$ cat config.mk
export PLATFORM = ihp-sg13g2
export DESIGN_NAME = mc_run_ctrl
export DESIGN_NICKNAME = d
export VERILOG_FILES = /design/src/rtl/mc_pkg.sv /design/src/rtl/mc_sample_counter.sv /design/src/rtl/mc_run_ctrl.sv
export SDC_FILE = /design/constraint.sdc
export NUM_CORES = 1
export LEC_CHECK = 0
export ABC_AREA = 1
export BUFFER_PORTS_ARGS = -buffer_cell sg13g2_buf_2
export CAP_MARGIN = 20
export CORE_MARGIN = 20
export CORE_UTILIZATION = 54
export CTS_CLUSTER_SIZE = 4
export DETAILED_ROUTE_END_ITERATION = 8
export PLACE_DENSITY = 0.89
export SLEW_MARGIN = 10
export SYNTH_ARGS = -nofsm -noshare
export SYNTH_HDL_FRONTEND = slang
export SYNTH_SLANG_ARGS = --single-unit
$ cat constraint.sdc
create_clock -name clk -period 2.5 [get_ports clk]
set_input_delay 0.125 -clock clk [delete_from_list [all_inputs] [get_ports clk]]
set_output_delay 0.125 -clock clk [all_outputs]
set_load 0.005 [all_outputs]
$ cat src/rtl/mc_pkg.sv
// Shared types and constants for the Monte Carlo pi run controller.
// The pi result is unsigned Q6.23, so a hit fraction scaled by 4 needs a shift of 25 bits.
package mc_pkg;

  typedef enum logic [2:0] {
    IDLE,
    SEED,
    WARMUP,
    RUN,
    CALC,
    DONE
  } mc_state_t;

  localparam int PI_WIDTH      = 29;
  localparam int PI_FRAC_BITS  = 23;
  localparam int PI_SHIFT_BASE = PI_FRAC_BITS + 2;

endpackage

$ cat src/rtl/mc_sample_counter.sv
// Clearable sample/hit counter pair; last_sample flags the cycle the 2^LOG2_SAMPLES-th valid sample is counted.
// Counts are registered (visible one edge after the sample); there is no backpressure.
module mc_sample_counter #(
  parameter int LOG2_SAMPLES = 16
) (
  input  logic                  clk,
  input  logic                  rst,
  input  logic                  clr,
  input  logic                  sample_valid,
  input  logic                  sample_hit,
  output logic [LOG2_SAMPLES:0] hit_cnt,
  output logic                  last_sample
);

  localparam int CW = LOG2_SAMPLES + 1;
  localparam logic [CW-1:0] LAST_IDX = CW'((64'd1 << LOG2_SAMPLES) - 64'd1);

  logic [CW-1:0] sample_cnt;

  always_ff @(posedge clk or posedge rst) begin
    if (rst) begin
      sample_cnt <= '0;
      hit_cnt    <= '0;
    end else if (clr) begin
      sample_cnt <= '0;
      hit_cnt    <= '0;
    end else if (sample_valid) begin
      sample_cnt <= sample_cnt + CW'(1);
      if (sample_hit) hit_cnt <= hit_cnt + CW'(1);
    end
  end

  assign last_sample = sample_valid && !clr && (sample_cnt == LAST_IDX);

endmodule

$ cat src/rtl/mc_run_ctrl.sv
// Run controller: seeds the PRBS, discards a warm-up window, counts 2^LOG2_SAMPLES samples, forms pi = 4*hits/N.
// pi_out and done appear two edges after the final valid sample; start while busy is dropped, abort returns to IDLE.
module mc_run_ctrl
  import mc_pkg::*;
#(
  parameter int LOG2_SAMPLES  = 16,
  parameter int WARMUP_CYCLES = 64,
  parameter int SEED_WIDTH    = 32
) (
  input  logic                  clk,
  input  logic                  rst,
  input  logic                  start,
  input  logic                  abort,
  input  logic [SEED_WIDTH-1:0] seed_in,
  output logic [SEED_WIDTH-1:0] prbs_seed,
  output logic                  prbs_load,
  output logic                  prbs_en,
  input  logic                  sample_valid,
  input  logic                  sample_hit,
  output logic                  busy,
  output logic                  done,
  output logic [PI_WIDTH-1:0]   pi_out
);

  localparam int WU_W = (WARMUP_CYCLES > 0) ? $clog2(WARMUP_CYCLES + 1) : 1;

  mc_state_t             state_q, state_nx;
  logic [WU_W-1:0]       wu_cnt;
  logic [LOG2_SAMPLES:0] hit_cnt;
  logic                  last_sample;
  logic                  cnt_clr;
  logic                  accept;

  assign accept  = (state_q == IDLE) && start && !abort;
  assign cnt_clr = (state_q == SEED) || (state_q == WARMUP);

  mc_sample_counter #(
    .LOG2_SAMPLES(LOG2_SAMPLES)
  ) u_cnt (
    .clk         (clk),
    .rst         (rst),
    .clr         (cnt_clr),
    .sample_valid(sample_valid && (state_q == RUN)),
    .sample_hit  (sample_hit),
    .hit_cnt     (hit_cnt),
    .last_sample (last_sample)
  );

  always_ff @(posedge clk or posedge rst) begin
    if (rst) state_q <= IDLE;
    else     state_q <= state_nx;
  end

  always_comb begin
    state_nx = state_q;
    case (state_q)
      IDLE:    if (accept) state_nx = SEED;
      SEED:    state_nx = (WARMUP_CYCLES == 0) ? RUN : WARMUP;
      WARMUP:  if (wu_cnt <= WU_W'(1)) state_nx = RUN;
      RUN:     if (last_sample) state_nx = CALC;
      CALC:    state_nx = DONE;
      DONE:    state_nx = IDLE;
      default: state_nx = IDLE;
    endcase
    if (abort && (state_q != IDLE)) state_nx = IDLE;
  end

  always_comb begin
    prbs_load = (state_q == SEED);
    prbs_en   = (state_q == WARMUP) || (state_q == RUN);
    busy      = (state_q != IDLE);
    done      = (state_q == DONE);
  end

  // Warm-up down-counter is loaded while SEED is presented to the PRBS.
  always_ff @(posedge clk or posedge rst) begin
    if (rst) begin
      wu_cnt <= '0;
    end else if (state_q == SEED) begin
      wu_cnt <= WU_W'(WARMUP_CYCLES);
    end else if (state_q == WARMUP) begin
      wu_cnt <= wu_cnt - WU_W'(1);
    end
  end

  always_ff @(posedge clk or posedge rst) begin
    if (rst) begin
      prbs_seed <= '0;
      pi_out    <= '0;
    end else begin
      if (accept) prbs_seed <= seed_in;
      if ((state_q == CALC) && !abort)
        pi_out <= PI_WIDTH'(hit_cnt) << (PI_SHIFT_BASE - LOG2_SAMPLES);
    end
  end

endmodule

$ cat ihp-sg13g2_excerpts/config.mk
# Excerpt of ihp-sg13g2/config.mk
# A value set with ?= is a default, which the design's own settings replace.
export DONT_USE_CELLS += \
sg13g2_lgcp_1 \
sg13g2_sighold \
sg13g2_slgcp_1 \
sg13g2_dfrbp_2
export IO_PLACER_V ?= Metal2
export IO_PLACER_H ?= Metal3
export MIN_ROUTING_LAYER    ?= Metal2
export MAX_ROUTING_LAYER    ?= Metal5
$ cat ihp-sg13g2_excerpts/tech.lef
# Excerpt of ihp-sg13g2/lef/sg13g2_tech.lef
LAYER Metal2
  TYPE ROUTING ;
  DIRECTION VERTICAL ;
  PITCH 0.48 ;
  WIDTH 0.20 ;
END Metal2
LAYER Metal3
  TYPE ROUTING ;
  DIRECTION HORIZONTAL ;
  PITCH 0.42 ;
  WIDTH 0.20 ;
END Metal3
LAYER Metal4
  TYPE ROUTING ;
  DIRECTION VERTICAL ;
  PITCH 0.48 ;
  WIDTH 0.20 ;
END Metal4
LAYER Metal5
  TYPE ROUTING ;
  DIRECTION HORIZONTAL ;
  PITCH 0.42 ;
  WIDTH 0.20 ;
END Metal5
# Excerpt of ihp-sg13g2/lef/sg13g2_stdcell.lef
SITE CoreSite
  CLASS CORE ;
  SIZE 0.48 BY 3.78 ;
END CoreSite
$ cat ihp-sg13g2_excerpts/setRC.tcl
# Excerpt of ihp-sg13g2/setRC.tcl
# kohm/um and pF/um, for estimates until the routed wires are extracted.
set_layer_rc -layer Metal2 -resistance 2.53519E-03 -capacitance 1.69121E-04
set_layer_rc -layer Metal3 -resistance 1.54329E-03 -capacitance 1.82832E-04
set_layer_rc -layer Metal4 -resistance 6.31424E-04 -capacitance 1.66454E-04
set_layer_rc -layer Metal5 -resistance 6.84051E-04 -capacitance 8.57431E-05
set_wire_rc -signal -resistance 2.07259E-03 -capacitance 1.73072E-04
set_wire_rc -clock -resistance 2.48603E-03 -capacitance 1.44812E-04
$ cat ihp-sg13g2_excerpts/cells.lib
/* Excerpt of the cell library that the flow read, with its values unchanged. It holds, for a
   selection of cell families, the type with the most total area after synthesis of run 1. It also
   covers part of the worst setup path after layout of run 1. Delay tables are given for some arcs
   of that path, cut to the rows and columns near its slews and loads. Where several tables fit an
   arc's edges, the slowest sets its delay; tables that set no delay on this path are left out. The
   other tables are samples, cut to their first index points. Everything else is left out. */
/* ihp-sg13g2/lib/sg13g2_stdcell_typ_1p20V_25C.lib */
library (sg13g2_stdcell_typ_1p20V_25C) {
  delay_model : table_lookup;
  capacitive_load_unit (1,pf);
  leakage_power_unit : "1pW";
  time_unit : "1ns";
  voltage_unit : "1V";
  nom_temperature : 25;
  nom_voltage : 1.2;
  operating_conditions (sg13g2_stdcell_typ_1p20V_25C) {
    process : 1;
    temperature : 25;
    voltage : 1.2;
  }
  power_lut_template (POWER_7x7ds1) {
    variable_1 : input_transition_time;
    variable_2 : total_output_net_capacitance;
  }
  lu_table_template (TIMING_DELAY_7x7ds1) {
    variable_1 : input_net_transition;
    variable_2 : total_output_net_capacitance;
  }
  power_lut_template (passive_POWER_7x1ds1) {
    variable_1 : input_transition_time;
  }
  cell (sg13g2_a21oi_1) {
    area : 9.072;
    cell_leakage_power : 114.477;
    pin (Y) {
      direction : "output";
      function : "!((A1*A2)+B1)";
      max_capacitance : 0.3;
    }
    pin (A1) {
      direction : "input";
      capacitance : 0.00301392;
    }
    pin (A2) {
      direction : "input";
      capacitance : 0.00304949;
    }
    pin (B1) {
      direction : "input";
      capacitance : 0.00287829;
    }
  }
  cell (sg13g2_buf_1) {
    area : 7.2576;
    pin (X) {
      direction : "output";
      function : "A";
      max_capacitance : 0.3;
      timing () {
        related_pin : "A";
        timing_sense : positive_unate;
        timing_type : combinational;
        cell_fall (TIMING_DELAY_7x7ds1) {
          index_1 ("0.0966, 0.174, 0.3294");
          index_2 ("0.0234, 0.039, 0.0648");
          values ( \
            "0.142136, 0.177085, 0.234525", \
            "0.163464, 0.198522, 0.256115", \
            "0.194589, 0.229552, 0.287209" \
          );
        }
      }
    }
    pin (A) {
      direction : "input";
      capacitance : 0.00226339;
    }
  }
  cell (sg13g2_dfrbpq_1) {
    area : 48.9888;
    cell_leakage_power : 510.516;
    pin (Q) {
      direction : "output";
      function : "IQ";
      max_capacitance : 0.3;
      timing () {
        related_pin : "CLK";
        timing_sense : non_unate;
        timing_type : rising_edge;
        cell_fall (TIMING_DELAY_7x7ds1) {
          index_1 ("0.0186, 0.0966");
          index_2 ("0.039, 0.0648, 0.108");
          values ( \
            "0.243731, 0.300859, 0.396453", \
            "0.281603, 0.338701, 0.434144" \
          );
        }
      }
    }
    pin (CLK) {
      direction : "input";
      capacitance : 0.00276968;
      internal_power () {
        rise_power (passive_POWER_7x1ds1) {
          index_1 ("0.0186, 0.0966, 0.174");
          values ( \
            "0.0110468, 0.0106605, 0.0106869" \
          );
        }
      }
    }
    pin (D) {
      direction : "input";
      capacitance : 0.00141962;
    }
    pin (RESET_B) {
      direction : "input";
      capacitance : 0.00508666;
    }
    ff (IQ,IQN) {
      clear : "RESET_B'";
      clocked_on : "CLK";
      next_state : "D";
    }
  }
  cell (sg13g2_mux2_1) {
    area : 18.144;
    cell_leakage_power : 246.339;
    pin (X) {
      direction : "output";
      function : "(!S*A0)+(S*A1)";
      max_capacitance : 0.3;
      timing () {
        related_pin : "S";
        timing_sense : negative_unate;
        timing_type : combinational;
        when : "(A0 * !A1)";
        cell_rise (TIMING_DELAY_7x7ds1) {
          index_1 ("0.0966, 0.174, 0.3294");
          index_2 ("0.001, 0.0234");
          values ( \
            "0.148863, 0.218209", \
            "0.169573, 0.238893", \
            "0.198968, 0.268352" \
          );
        }
      }
      internal_power () {
        related_pin : "S";
        rise_power (POWER_7x7ds1) {
          index_1 ("0.0186, 0.0966");
          index_2 ("0.001, 0.0234, 0.039");
          values ( \
            "0.00907677, 0.00945737, 0.00948487", \
            "0.00898543, 0.00934673, 0.00940513" \
          );
        }
      }
    }
    pin (A0) {
      direction : "input";
      capacitance : 0.00278055;
    }
    pin (A1) {
      direction : "input";
      capacitance : 0.00288461;
    }
    pin (S) {
      direction : "input";
      capacitance : 0.00505031;
    }
  }
  cell (sg13g2_nand2_1) {
    area : 7.2576;
    cell_leakage_power : 81.2456;
    pin (Y) {
      direction : "output";
      function : "!(A*B)";
      max_capacitance : 0.3;
      timing () {
        related_pin : "A";
        timing_sense : negative_unate;
        timing_type : combinational;
        cell_fall (TIMING_DELAY_7x7ds1) {
          index_1 ("0.174, 0.3294, 0.6408");
          index_2 ("0.0234, 0.039");
          values ( \
            "0.201198, 0.27019", \
            "0.257155, 0.338092", \
            "0.339725, 0.442995" \
          );
        }
      }
    }
    pin (A) {
      direction : "input";
      capacitance : 0.00288593;
    }
    pin (B) {
      direction : "input";
      capacitance : 0.00297812;
    }
  }
  cell (sg13g2_nor2_1) {
    area : 7.2576;
    cell_leakage_power : 82.9235;
    pin (Y) {
      direction : "output";
      function : "!(A+B)";
      max_capacitance : 0.3;
    }
    pin (A) {
      direction : "input";
      capacitance : 0.00304068;
    }
    pin (B) {
      direction : "input";
      capacitance : 0.00291906;
    }
  }
  cell (sg13g2_nor3_1) {
    area : 9.072;
    pin (Y) {
      direction : "output";
      function : "!(A+B+C)";
      max_capacitance : 0.3;
      timing () {
        related_pin : "C";
        timing_sense : negative_unate;
        timing_type : combinational;
        cell_rise (TIMING_DELAY_7x7ds1) {
          index_1 ("0.0966, 0.174, 0.3294");
          index_2 ("0.001, 0.0234");
          values ( \
            "0.079928, 0.28532", \
            "0.0963977, 0.315647", \
            "0.11943, 0.375461" \
          );
        }
      }
    }
    pin (A) {
      direction : "input";
      capacitance : 0.00301098;
    }
    pin (B) {
      direction : "input";
      capacitance : 0.00302226;
    }
    pin (C) {
      direction : "input";
      capacitance : 0.00289876;
    }
  }
}
-- Use of the excerpt's cells after synthesis of run 1
- cells by type (cell type ; count ; area of all instances (µm²)):
    dfrbpq_1 ; 93 ; 4556.0
    mux2_1 ; 36 ; 653.2
    nand2_1 ; 56 ; 406.4
    nor2_1 ; 42 ; 304.8
    nor3_1 ; 28 ; 254.0
    a21oi_1 ; 27 ; 244.9
    buf_1 ; 19 ; 137.9
    types not in the excerpt (19) ; 117 ; 1025.1
    all cells ; 418 ; 7582.4

-- Cell delays on the worst setup path of the routed design of run 1
Loads are pin plus wire capacitance. Wire resistance can move a delay away from a plain table lookup.
- path type: register to register
- clock arrival at the launching flip-flop: 0.3284 ns
- arcs (cell type ; arc ; transitions ; wire delay to the input (ns) ; slew at the input (ns) ; load capacitance (pF) ; arc delay (ns)):
    dfrbpq_1 ; CLK->Q ; rise->fall ; 0.0000 ; 0.0338 ; 0.0401 ; 0.2533
    nor3_1 ; C->Y ; fall->rise ; 0.0006 ; 0.1278 ; 0.0143 ; 0.2117
    nand2_1 ; A->Y ; rise->fall ; 0.0002 ; 0.2167 ; 0.0322 ; 0.2572
    buf_1 ; A->X ; fall->fall ; 0.0003 ; 0.2151 ; 0.0528 ; 0.2372
    buf_1 ; A->X ; fall->fall ; 0.0006 ; 0.1686 ; 0.0517 ; 0.2245
    mux2_1 ; S->X ; fall->rise ; 0.0011 ; 0.1649 ; 0.0049 ; 0.1793
- arrival: 1.6943 ns
- required time: 2.7109 ns
- slack: 1.0166 ns

==> metrics.cfg, run 1 <==
[place]
finalWeightedCongestion = 0.527
hpwl_um = 11100
preCtsSetupSlack_ns = 1.09
io_buffers = 90

[die]
die_y_um = 158
die_width_um = 158
nWellTaps = 0
fp-row-count = 30
fp.dieArea_um2 = 25100
initial_utilization_pct = 56.6
ioPinCount = 103
core_um2 = 13400

[sta]
worst_slack_ns = 1.02
relSlewSlack_pct = 88.5
slew_viol_final = 0
grt_setup_unrepaired = false
max_freq_mhz = 674
final.setup.tns_ns = 0
period_minus_slack_ns = 1.48
hold_viol_final = 0
worst_slew_pin_slew_ns = 0.288
drv_fanout = 1
clock_skew_ns = 0.00610
setup_viol = 0
period_share_pct = 59.3

[worst_setup_path]
r2r-end = prbs_seed[9]
reg2reg_from = state_q[2]
reg2reg_depth = 5
endpoint_kind = flop
required_ns = 2.71
rrSetupSlack_ns = 1.02
crit_path_max_fanout = 8
critPathLaunchType = flop
cp.arrival_ns = 1.69
critPathKind = reg -> reg

[logic_synthesis]
yosysTopAreaCell = dfrbpq_1
syn_area_per_cell_um2 = 18.1
postSynthCellCount = 418
ys_seq_elements = 93
synth_top_cell_area_share_pct = 60.1
yosysWarnings = 1
netlist_top_cells_area = dfrbpq_1, mux2_1, nand2_1
yosysSeqAreaShare_pct = 60.1
synth_cell_types = 26
netlist_area_um2 = 7580

[run]
max-cap-violations = 0

[pwr]
irDropWorstVdd_mv = 8.35
power_w = 0.00450
power_density_nw_per_um2 = 477
leakage_nw = 322

[cells_and_area]
antenna_cells = 0
drive_above_1_share_pct = 23.1
fillCellCount = 563
final_util_pct = 70.6
area_delta_synth_final_pct = 24.6
seq_area_um2 = 4560
multi_input_area_um2 = 2630
nets = 613

[global_route]
grtUsageTotal_pct = 8.64
grt_first_pass_wirelength_um = 24600
first_global_vias = 3516
grt_use_metal4_pct = 0.914
antenna_found_initial = 0
grt_max_degree = 17
overflow = 0
top_usage_layer = Metal2
metal2_usage_pct = 24.9
metal3_usage_pct = 10.6

[worst_hold_path]
worstHoldStart = sample_hit
hold_depth = 4
hold_class = in -> reg
worstHoldEndpoint = u_cnt.hit_cnt[0]

[drt]
route.metal3.wl_um = 5580
drt_iter0_markers = 194
ant_nets = 0
wl_per_cell_um = 27.4
vias_per_cell = 6.03
metal4_length_um = 1150
first_pass_iters = 4
route.vias.total = 3471
totalWireLength_um = 15800
drc_errors = 0
wl_metal2_um = 9060

[cts]
postCtsSetupBuffers = 0
cts-root-buf = buf_4
clkSlewWorstSetupHoldPaths_ns = 0.03
clockBufferDepth = 2
cts_tree = done
clk_latency_ns = 0.33
clock-sinks = 93
h-tree-depth = 4
numCtsBuffers = 17

[outcome]
status = finished with violations
violations = fanout limit

==> registers in the layout, indices dropped and copies added, names as in the netlist <==
| name | flops |
|---|---|
| prbs_seed | 32 |
| u_cnt.hit_cnt | 17 |
| wu_cnt | 7 |
| pi_out | 17 |
| state_q | 3 |
| u_cnt.sample_cnt | 17 |
==> worst max-delay path, cell delays in order (launching register included) <==
cell and delay, ns:
dfrbpq_1 0.25, nor3_1 0.21, nand2_1 0.26, buf_1 0.24
buf_1 0.22, mux2_1 0.18
==> report_power, final <==
part	internal, W	total, W	switching [W]
sequential	0.00250	0.00267	0.000170
clock	0.000486	0.000855	0.000369
combinational	0.000465	0.000980	0.000515
total	0.00345	0.00450	0.00105
==> metal layers <==
layer	vias to the layer above	share of wire (%)
Metal5	-	0
Metal3	130	35
Metal2	1599	57
Metal4	0	7.3
Metal1	1742	-
==> worst max path at each step <==
stage                from           end  slack (ns)  cells past startpoint
2_1_floorplan         rst    pi_out[10]        0.56                      1
3_3_place_gp   state_q[1]  prbs_seed[3]        1.17                      5
3_5_place_dp   state_q[1]  prbs_seed[9]        1.09                      5
4_1_cts        state_q[1]  prbs_seed[2]        1.08                      5
5_1_grt        state_q[1]  prbs_seed[9]        0.95                      5
6_report       state_q[2]  prbs_seed[9]        1.02                      5
==> cells in the mapped netlist <==
cell type / number
nand4_1: 4
and2_1: 3
inv_1: 35
nor2b_2: 1
nand3b_1: 2
inv_4: 1
o21ai_1: 23
nor2_1: 42
buf_2: 3
nor2b_1: 10
buf_1: 19
a21oi_1: 27
dfrbpq_1: 93
mux2_1: 36
nor4_2: 1
and3_1: 1
nor3_1: 28
nor2_2: 7
nand3_1: 8
nand2_1: 56
inv_2: 3
nand2b_2: 1
nand2_2: 8
tielo: 1
nor3_2: 4
nand2b_1: 1
==> layout by cell type, fill, tap and decap left out, types with 16 or more instances in the layout <==
cell            n
o21ai_1        23
nor3_1         28
nor2_1         42
nand2_1        56
dfrbpq_1       93
mux2_1         36
buf_2          90
dlygate4sd3_1  33
a21oi_1        27
buf_8          16
buf_1          26
inv_1          38
==> final cells by class <==
class / instances / area share, %
repair buffers: 149 / 16.3
clock inverters: 3 / 0.173
flip-flops and latches: 93 / 48.2
multi-input cells: 263 / 27.8
clock buffers: 17 / 4.15
inverters: 39 / 2.36
tie cells: 12 / 0.922
==> kinds of logic after synthesis <==
kind of cell | synth area share (%)
AO/OA/AOI/OAI | 5.98
buffers and inverters | 5.12
flip-flops | 60.1
multiplexers | 8.61
other | 0.0957
AND/OR/NAND/NOR | 20.1
==> stage by stage <==
stage / instances / hold WS (ns) / area, um2
after global placement: 523 / 0.278 / 8500
after floorplan: 429 / 0.246 / 7660
after detailed placement: 523 / 0.279 / 8500
after global routing: 576 / 0.0864 / 9450
final: 576 / 0.0959 / 9450
after CTS: 576 / 0.0790 / 9450
==> timing repair <==
item / 4_1_cts / 5_1_grt
hold endpoints to repair: 33 / 0
gates resized for setup: 0 / 0
endpoints found under the setup margin: 0 / 0
hold buffers: 33 / 0
Power figures use the tool's default switching activity.
==> inputs of run 2 (changes only) <==
- clock period: 2.5 -> 1.42 ns (I/O delays scaled with it)
==> run 2 against run 1 <==
Compared with the run above: the run still ends with fanout limit unresolved; die area unchanged; clock skew down 0.00058 ns; cell count up 1.7%; sequential power up 76%; routed wire length up 2.7%; global-route usage up 0.15 points; hold slack worse by 0.049 ns; combinational power up 82%; flip-flop and latch count unchanged; core utilization up 0.64 points; critical path type unchanged; highest routed layer unchanged.
==> metrics.cfg, run 2 (synthesis results as in run 1) <==
[outcome]
status = finished with violations  ; unchanged
violations = fanout limit  ; unchanged

[worst_setup_path]
path_cells = inv_2, nand3_1, nor2b_2, nand2_1, nand2_2, nand2_2, nor2_2, nand2_2, a21oi_1  ; was nor3_1, nand2_1, buf_1, buf_1, mux2_1
required_ns = 1.63  ; was 2.71 ns
rrSetupSlack_ns = 0.13  ; was 1.02 ns
reg2reg_from = state_q[2]  ; unchanged
cp.arrival_ns = 1.50  ; was 1.69 ns
endpoint_kind = flop  ; unchanged
path_delay_family = simple AND/OR/NAND/NOR gates  ; unchanged
critPathLaunchType = flop  ; unchanged
critPathKind = reg -> reg  ; unchanged
crit_path_max_fanout = 7  ; was 8
critPathMostFrequentCell = nand2_2  ; was buf_1
path_buf_inv = 1  ; was 2
crit_path_max_incr_delay_ns = 0.25  ; was 0.26 ns
worst_path_max_delay_cell = dfrbpq_1  ; was nand2_1
crit_start = state_q[2]  ; unchanged

[cells_and_area]
final_util_pct = 71.2  ; was 70.6%
largest-register = prbs_seed  ; unchanged
largest_reg_flops = 32  ; unchanged
antenna_cells = 0  ; unchanged
fillCellCount = 554  ; was 563
drive_above_1_share_pct = 23.4  ; was 23.1%
final_cell_mix = dfrbpq_1, buf_2, nand2_1, nor2_1, inv_1  ; unchanged
layout_commonest_cell = dfrbpq_1  ; unchanged
area_delta_synth_final_pct = 25.7  ; was 24.6%
nets = 623  ; was 613

[run]
max-cap-violations = 0  ; unchanged

[sta]
slew_viol_final = 0  ; unchanged
grt_setup_unrepaired = false  ; unchanged
clock_skew_ns = 0.00552  ; was 0.00610 ns
max_freq_mhz = 774  ; was 674 MHz
period_minus_slack_ns = 1.29  ; was 1.48 ns
period_share_pct = 90.9  ; was 59.3%
hold_viol_final = 0  ; unchanged
final.setup.tns_ns = 0  ; unchanged
setup_viol = 0  ; unchanged
drv_fanout = 1  ; unchanged
relSlewSlack_pct = 86.2  ; was 88.5%
worst_slew_pin_slew_ns = 0.346  ; was 0.288 ns

[drt]
vias_per_cell = 6.11  ; was 6.03
totalWireLength_um = 16200  ; was 15800 um
wl_per_cell_um = 27.7  ; was 27.4 um
route.vias.total = 3579  ; was 3471
drc_errors = 0  ; unchanged
first_pass_iters = 4  ; unchanged
ant_nets = 0  ; unchanged
drt_iter0_markers = 287  ; was 194

[cts]
clkSlewWorstSetupHoldPaths_ns = 0.04  ; was 0.03 ns
clk_latency_ns = 0.34  ; was 0.33 ns
cts.repair.resized = 0  ; unchanged
numCtsBuffers = 17  ; unchanged
cts-root-buf = buf_4  ; unchanged
cts_hold_buf = 33  ; unchanged
cts_tree = done  ; unchanged
clock-sinks = 93  ; unchanged
h-tree-depth = 4  ; unchanged
postCtsSetupBuffers = 0  ; unchanged
clockBufferDepth = 2  ; unchanged

[place]
io_buffers = 90  ; unchanged
hpwl_um = 11500  ; was 11100 um
finalWeightedCongestion = 0.556  ; was 0.527

[die]
fp-row-count = 30  ; unchanged
die_width_um = 158  ; unchanged
core_um2 = 13400  ; unchanged
nWellTaps = 0  ; unchanged
die_y_um = 158  ; unchanged
ioPinCount = 103  ; unchanged
fp.dieArea_um2 = 25100  ; unchanged
initial_utilization_pct = 56.6  ; unchanged

[worst_hold_path]
hold_class = in -> reg  ; unchanged
worstHoldStart = sample_hit  ; unchanged

[global_route]
grt_max_degree = 17  ; unchanged
first_global_vias = 3571  ; was 3516
antenna_found_initial = 0  ; unchanged
grt_first_pass_wirelength_um = 25000  ; was 24600 um
grtUsageTotal_pct = 8.79  ; was 8.64%
overflow = 0  ; unchanged

[pwr]
power_density_nw_per_um2 = 836  ; was 477 nW/um2
leakage_nw = 315  ; was 322 nW
irDropWorstVdd_mv = 9.17  ; was 8.35 mV

[run 2: layout make-up]
class	instances	area, um2	share of cell area (%)
Timing Repair Buffer	159	1630	17.1
Multi-Input combinational cell	263	2630	27.6
Clock buffer	17	392	4.11
Clock inverter	3	16.3	0.171
Tie cell	12	87.1	0.913
Inverter	39	225	2.36
Sequential cell	93	4560	47.8
[run 2: final timing paths]
| check | end | cells after the start |
|---|---|---|
| worst max-delay path | u_cnt.hit_cnt[12] | 9 |
| worst min-delay path | u_cnt.hit_cnt[0] | 4 |
| worst max register to register | u_cnt.hit_cnt[12] | 9 |
| worst min register to register | pi_out[16] | 2 |
| max in group asynchronous | prbs_seed[30] | 4 |
| min in group asynchronous | u_cnt.hit_cnt[12] | 3 |
[run 2: worst reg2reg max path, stage delays in order (launching register included)]
cell and delay [ns]:
dfrbpq_1 0.25, inv_2 0.06, nand3_1 0.15, nor2b_2 0.18
nand2_1 0.10, nand2_2 0.10, nand2_2 0.09, nor2_2 0.09
nand2_2 0.06, a21oi_1 0.07
[run 2: through the flow]
step / setup slack, ns / instances / total power (W) / cell area (um2) / hold WS (ns)
3_3_place_gp: 0.266 / 533 / 0.00627 / 8590 / 0.264
2_1_floorplan: 0.329 / 429 / 0.00557 / 7660 / 0.192
4_1_cts: 0.133 / 586 / 0.00789 / 9530 / 0.0338
3_5_place_dp: 0.200 / 533 / 0.00636 / 8590 / 0.265
5_1_grt: 0.0206 / 586 / 0.00828 / 9530 / 0.0521
6_report: 0.129 / 586 / 0.00797 / 9530 / 0.0474
[run 2: routing by layer]
metal   GRT usage (%)  routed length, um  share of wire [%]
Metal2           25.3               9500                 59
Metal3           11.3               5870                 36
Metal4          0.341                854                5.3
Metal5              0                  0                  0
[run 2: power by group]
group          internal, W  switching (W)
Clock             0.000857       0.000648
Combinational     0.000838       0.000939
Sequential         0.00440       0.000291
Total              0.00609        0.00188
==> inputs of run 3 (changes only) <==
- ABC_AREA: 1 -> unset
- CORE_UTILIZATION: 54 -> 55
- PLACE_DENSITY: 0.89 -> 0.9
- clock period: 1.42 -> 1.5 ns (I/O delays scaled with it)
==> run 3 against run 2 <==
Compared with the run above: the flow still finishes with violations (fanout limit); sequential share of layout area is 0.27 points higher; synthesized cell count is 13% lower; global-route usage rose by 0.60 points; clock power decreased by 5%; sequential power is 15% lower; clock skew about the same; cell count down 10%; largest cell class unchanged; highest routed layer is now Metal5.
==> metrics.cfg, run 3 <==
[cts]
cts-root-buf = buf_4  ; unchanged
cts_hold_buf = 34  ; was 33
numCtsBuffers = 17  ; unchanged
clk_latency_ns = 0.33  ; was 0.34 ns
cts_tree = done  ; unchanged
postCtsSetupBuffers = 0  ; unchanged
h-tree-depth = 4  ; unchanged
cts.repair.resized = 0  ; unchanged
clock-sinks = 93  ; unchanged
clockBufferDepth = 2  ; unchanged
clkSlewWorstSetupHoldPaths_ns = 0.04  ; about the same

[place]
finalWeightedCongestion = 0.490  ; was 0.556
preCtsSetupSlack_ns = 0.186  ; was 0.200 ns
hpwl_um = 11300  ; was 11500 um
io_buffers = 90  ; unchanged

[sta]
holdWs_ns = 0.0712  ; was 0.0474 ns
worst_slew_pin_slew_ns = 0.395  ; was 0.346 ns
relSlewSlack_pct = 84.2  ; was 86.2%
period_share_pct = 89.3  ; was 90.9%
drv_fanout = 1  ; unchanged
final.setup.tns_ns = 0  ; unchanged
hold_viol_final = 0  ; unchanged
clock_skew_ns = 0.00576  ; was 0.00552 ns
setup_viol = 0  ; unchanged
max_freq_mhz = 746  ; was 774 MHz
slew_viol_final = 0  ; unchanged
worst_slack_ns = 0.160  ; was 0.129 ns
period_minus_slack_ns = 1.34  ; was 1.29 ns
grt_setup_unrepaired = false  ; unchanged

[logic_synthesis]
syn_area_per_cell_um2 = 20.9  ; was 18.1 um2
synth_comb_area_leader = simple AND/OR/NAND/NOR gates  ; unchanged
synth-xor-area-share_pct = 5.15  ; was 0%
yosysWarnings = 1  ; unchanged
ys_seq_elements = 93  ; unchanged
yosys.area_share.simple_pct = 16.3  ; was 20.1%
netlist_area_um2 = 7610  ; was 7580 um2
synth_cell_types = 33  ; was 26
synth.area.mux_share_pct = 11.4  ; was 8.61%
yosysTopAreaCell = dfrbpq_1  ; unchanged
yosysMostFrequentCell = dfrbpq_1  ; unchanged
ys_top_cells_by_count = dfrbpq_1, mux2_1, nor2_1, nand2_1, xor2_1  ; was dfrbpq_1, nand2_1, nor2_1, mux2_1, inv_1
synth_top_cell_area_share_pct = 59.9  ; was 60.1%
synthFlopType = dfrbpq_1  ; unchanged
yosysSeqAreaShare_pct = 59.9  ; was 60.1%
netlist_top_cells_area = dfrbpq_1, mux2_1, xor2_1  ; was dfrbpq_1, mux2_1, nand2_1
postSynthCellCount = 364  ; was 418
synth_compound_area_share_pct = 3.29  ; was 5.98%

[drt]
wl_per_cell_um = 32.6  ; was 27.7 um
ant_nets = 0  ; unchanged
drt_iter0_markers = 203  ; was 287
route.vias.total = 3409  ; was 3579
first_pass_iters = 4  ; unchanged
route.metal3.wl_um = 6870  ; was 5870 um
metal4_length_um = 1160  ; was 854 um
vias_per_cell = 6.49  ; was 6.11
wl_metal2_um = 9020  ; was 9500 um
drc_errors = 0  ; unchanged
totalWireLength_um = 17100  ; was 16200 um

[cells_and_area]
fillCellCount = 504  ; was 554
final_cell_mix = buf_2, dfrbpq_1, mux2_1, dlygate4sd3_1, nor2_1  ; was dfrbpq_1, buf_2, nand2_1, nor2_1, inv_1
largest_reg_flops = 32  ; unchanged
nets = 562  ; was 623
drive_above_1_share_pct = 22.7  ; was 23.4%
largest-register = prbs_seed  ; unchanged
antenna_cells = 0  ; unchanged
area_delta_synth_final_pct = 24.6  ; was 25.7%

[worst_setup_path]
reg2reg_from = u_cnt.hit_cnt[2]  ; was state_q[2]
reg2reg_depth = 5  ; was 9
path_buf_inv = 0  ; was 1
cp.arrival_ns = 1.55  ; was 1.50 ns
required_ns = 1.71  ; was 1.63 ns
rrSetupSlack_ns = 0.16  ; was 0.13 ns
critPathKind = reg -> reg  ; unchanged
r2r-end = u_cnt.hit_cnt[16]  ; was u_cnt.hit_cnt[12]
crit_path_max_incr_delay_ns = 0.29  ; was 0.25 ns
path_delay_family = simple AND/OR/NAND/NOR gates  ; unchanged
path_cells = and4_1, nand4_1, nor4_1, xnor2_1, nor2_1  ; was inv_2, nand3_1, nor2b_2, nand2_1, nand2_2, nand2_2, nor2_2, nand2_2, a21oi_1
worst_path_max_delay_cell = nor4_1  ; was dfrbpq_1
endpoint_kind = flop  ; unchanged
critPathLaunchType = flop  ; unchanged
crit_path_max_fanout = 6  ; was 7

[global_route]
top_usage_layer = Metal2  ; unchanged
metal3_usage_pct = 13.1  ; was 11.3%
grt_use_metal4_pct = 0.952  ; was 0.341%
grtUsageTotal_pct = 9.38  ; was 8.79%
first_global_vias = 3416  ; was 3571
metal2_usage_pct = 25.0  ; was 25.3%
grt_first_pass_wirelength_um = 25500  ; was 25000 um
overflow = 0  ; unchanged
antenna_found_initial = 0  ; unchanged
grt_max_degree = 17  ; unchanged

[worst_hold_path]
hold_class = in -> reg  ; unchanged
worstHoldStart = start  ; was sample_hit
worstHoldEndpoint = state_q[0]  ; was u_cnt.hit_cnt[0]
hold_depth = 4  ; unchanged

[die]
core_um2 = 13300  ; was 13400 um2
ioPinCount = 103  ; unchanged
die_width_um = 158  ; about the same
fp-row-count = 30  ; unchanged
initial_utilization_pct = 57.3  ; was 56.6%
fp.dieArea_um2 = 24800  ; was 25100 um2
die_y_um = 158  ; about the same
nWellTaps = 0  ; unchanged

[pwr]
irDropWorstVdd_mv = 7.97  ; was 9.17 mV
leakage_nw = 323  ; was 315 nW
power_density_nw_per_um2 = 665  ; was 836 nW/um2

[run]
max-cap-violations = 0  ; unchanged

[outcome]
status = finished with violations  ; unchanged
violations = fanout limit  ; unchanged

[run 3: cells by family (layout without fill, tap and decap cells)]
| logic type | count (synthesis) | in the layout |
|---|---|---|
| simple gates | 131 | 131 |
| buf+inv | 38 | 188 |
| flops | 93 | 93 |
| compound gates | 26 | 26 |
| mux | 48 | 48 |
| xor+xnor | 27 | 27 |
| other cells | 1 | 12 |
[run 3: metal layers]
layer,vias up,part of all wire [%]
Metal1,1637,-
Metal2,1606,53
Metal3,160,40
Metal4,6,6.8
Metal5,-,0.32
[run 3: layout make-up]
cell class                      instances  area (um2)  area share (%)
Clock inverter                          3        16.3           0.172
Multi-Input combinational cell        232        2750            29.0
Timing Repair Buffer                  156        1610            17.0
Inverter                               12        67.1           0.708
Tie cell                               12        87.1           0.918
Clock buffer                           17         392            4.13
Sequential cell                        93        4560            48.0
[run 3: per-stage QoR]
step | power [W] | instances | util [%] | cell area [um2]
after floorplan | 0.00440 | 375 | - | 7690
after global placement | 0.00474 | 471 | 64.1 | 8520
after detailed placement | 0.00480 | 471 | 64.1 | 8520
after CTS | 0.00625 | 525 | 71.4 | 9480
after global routing | 0.00649 | 525 | 71.4 | 9480
final | 0.00630 | 525 | 71.4 | 9480
[run 3: power by group]
group | switching (W) | internal, W
Clock | 0.000618 | 0.000810
Combinational | 0.000412 | 0.000458
Sequential | 0.000185 | 0.00382
Total | 0.00122 | 0.00509
[run 3: worst max path at each step]
stage                           from                  end  slack (ns)  depth (start not counted)
finish              u_cnt.hit_cnt[2]    u_cnt.hit_cnt[16]        0.16                          5
global route        u_cnt.hit_cnt[2]    u_cnt.hit_cnt[16]        0.03                          5
CTS                 u_cnt.hit_cnt[1]    u_cnt.hit_cnt[16]        0.18                          5
detailed placement        state_q[0]  u_cnt.sample_cnt[7]        0.19                          5
global placement          state_q[0]        prbs_seed[18]        0.28                          4
floorplan                        rst           pi_out[10]        0.41                          1
[run 3: worst reg2reg max path: stages, from the launching register on]
cell and delay (ns):
dfrbpq_1 0.24, and4_1 0.26, nand4_1 0.23, nor4_1 0.29, xnor2_1 0.15, nor2_1 0.06
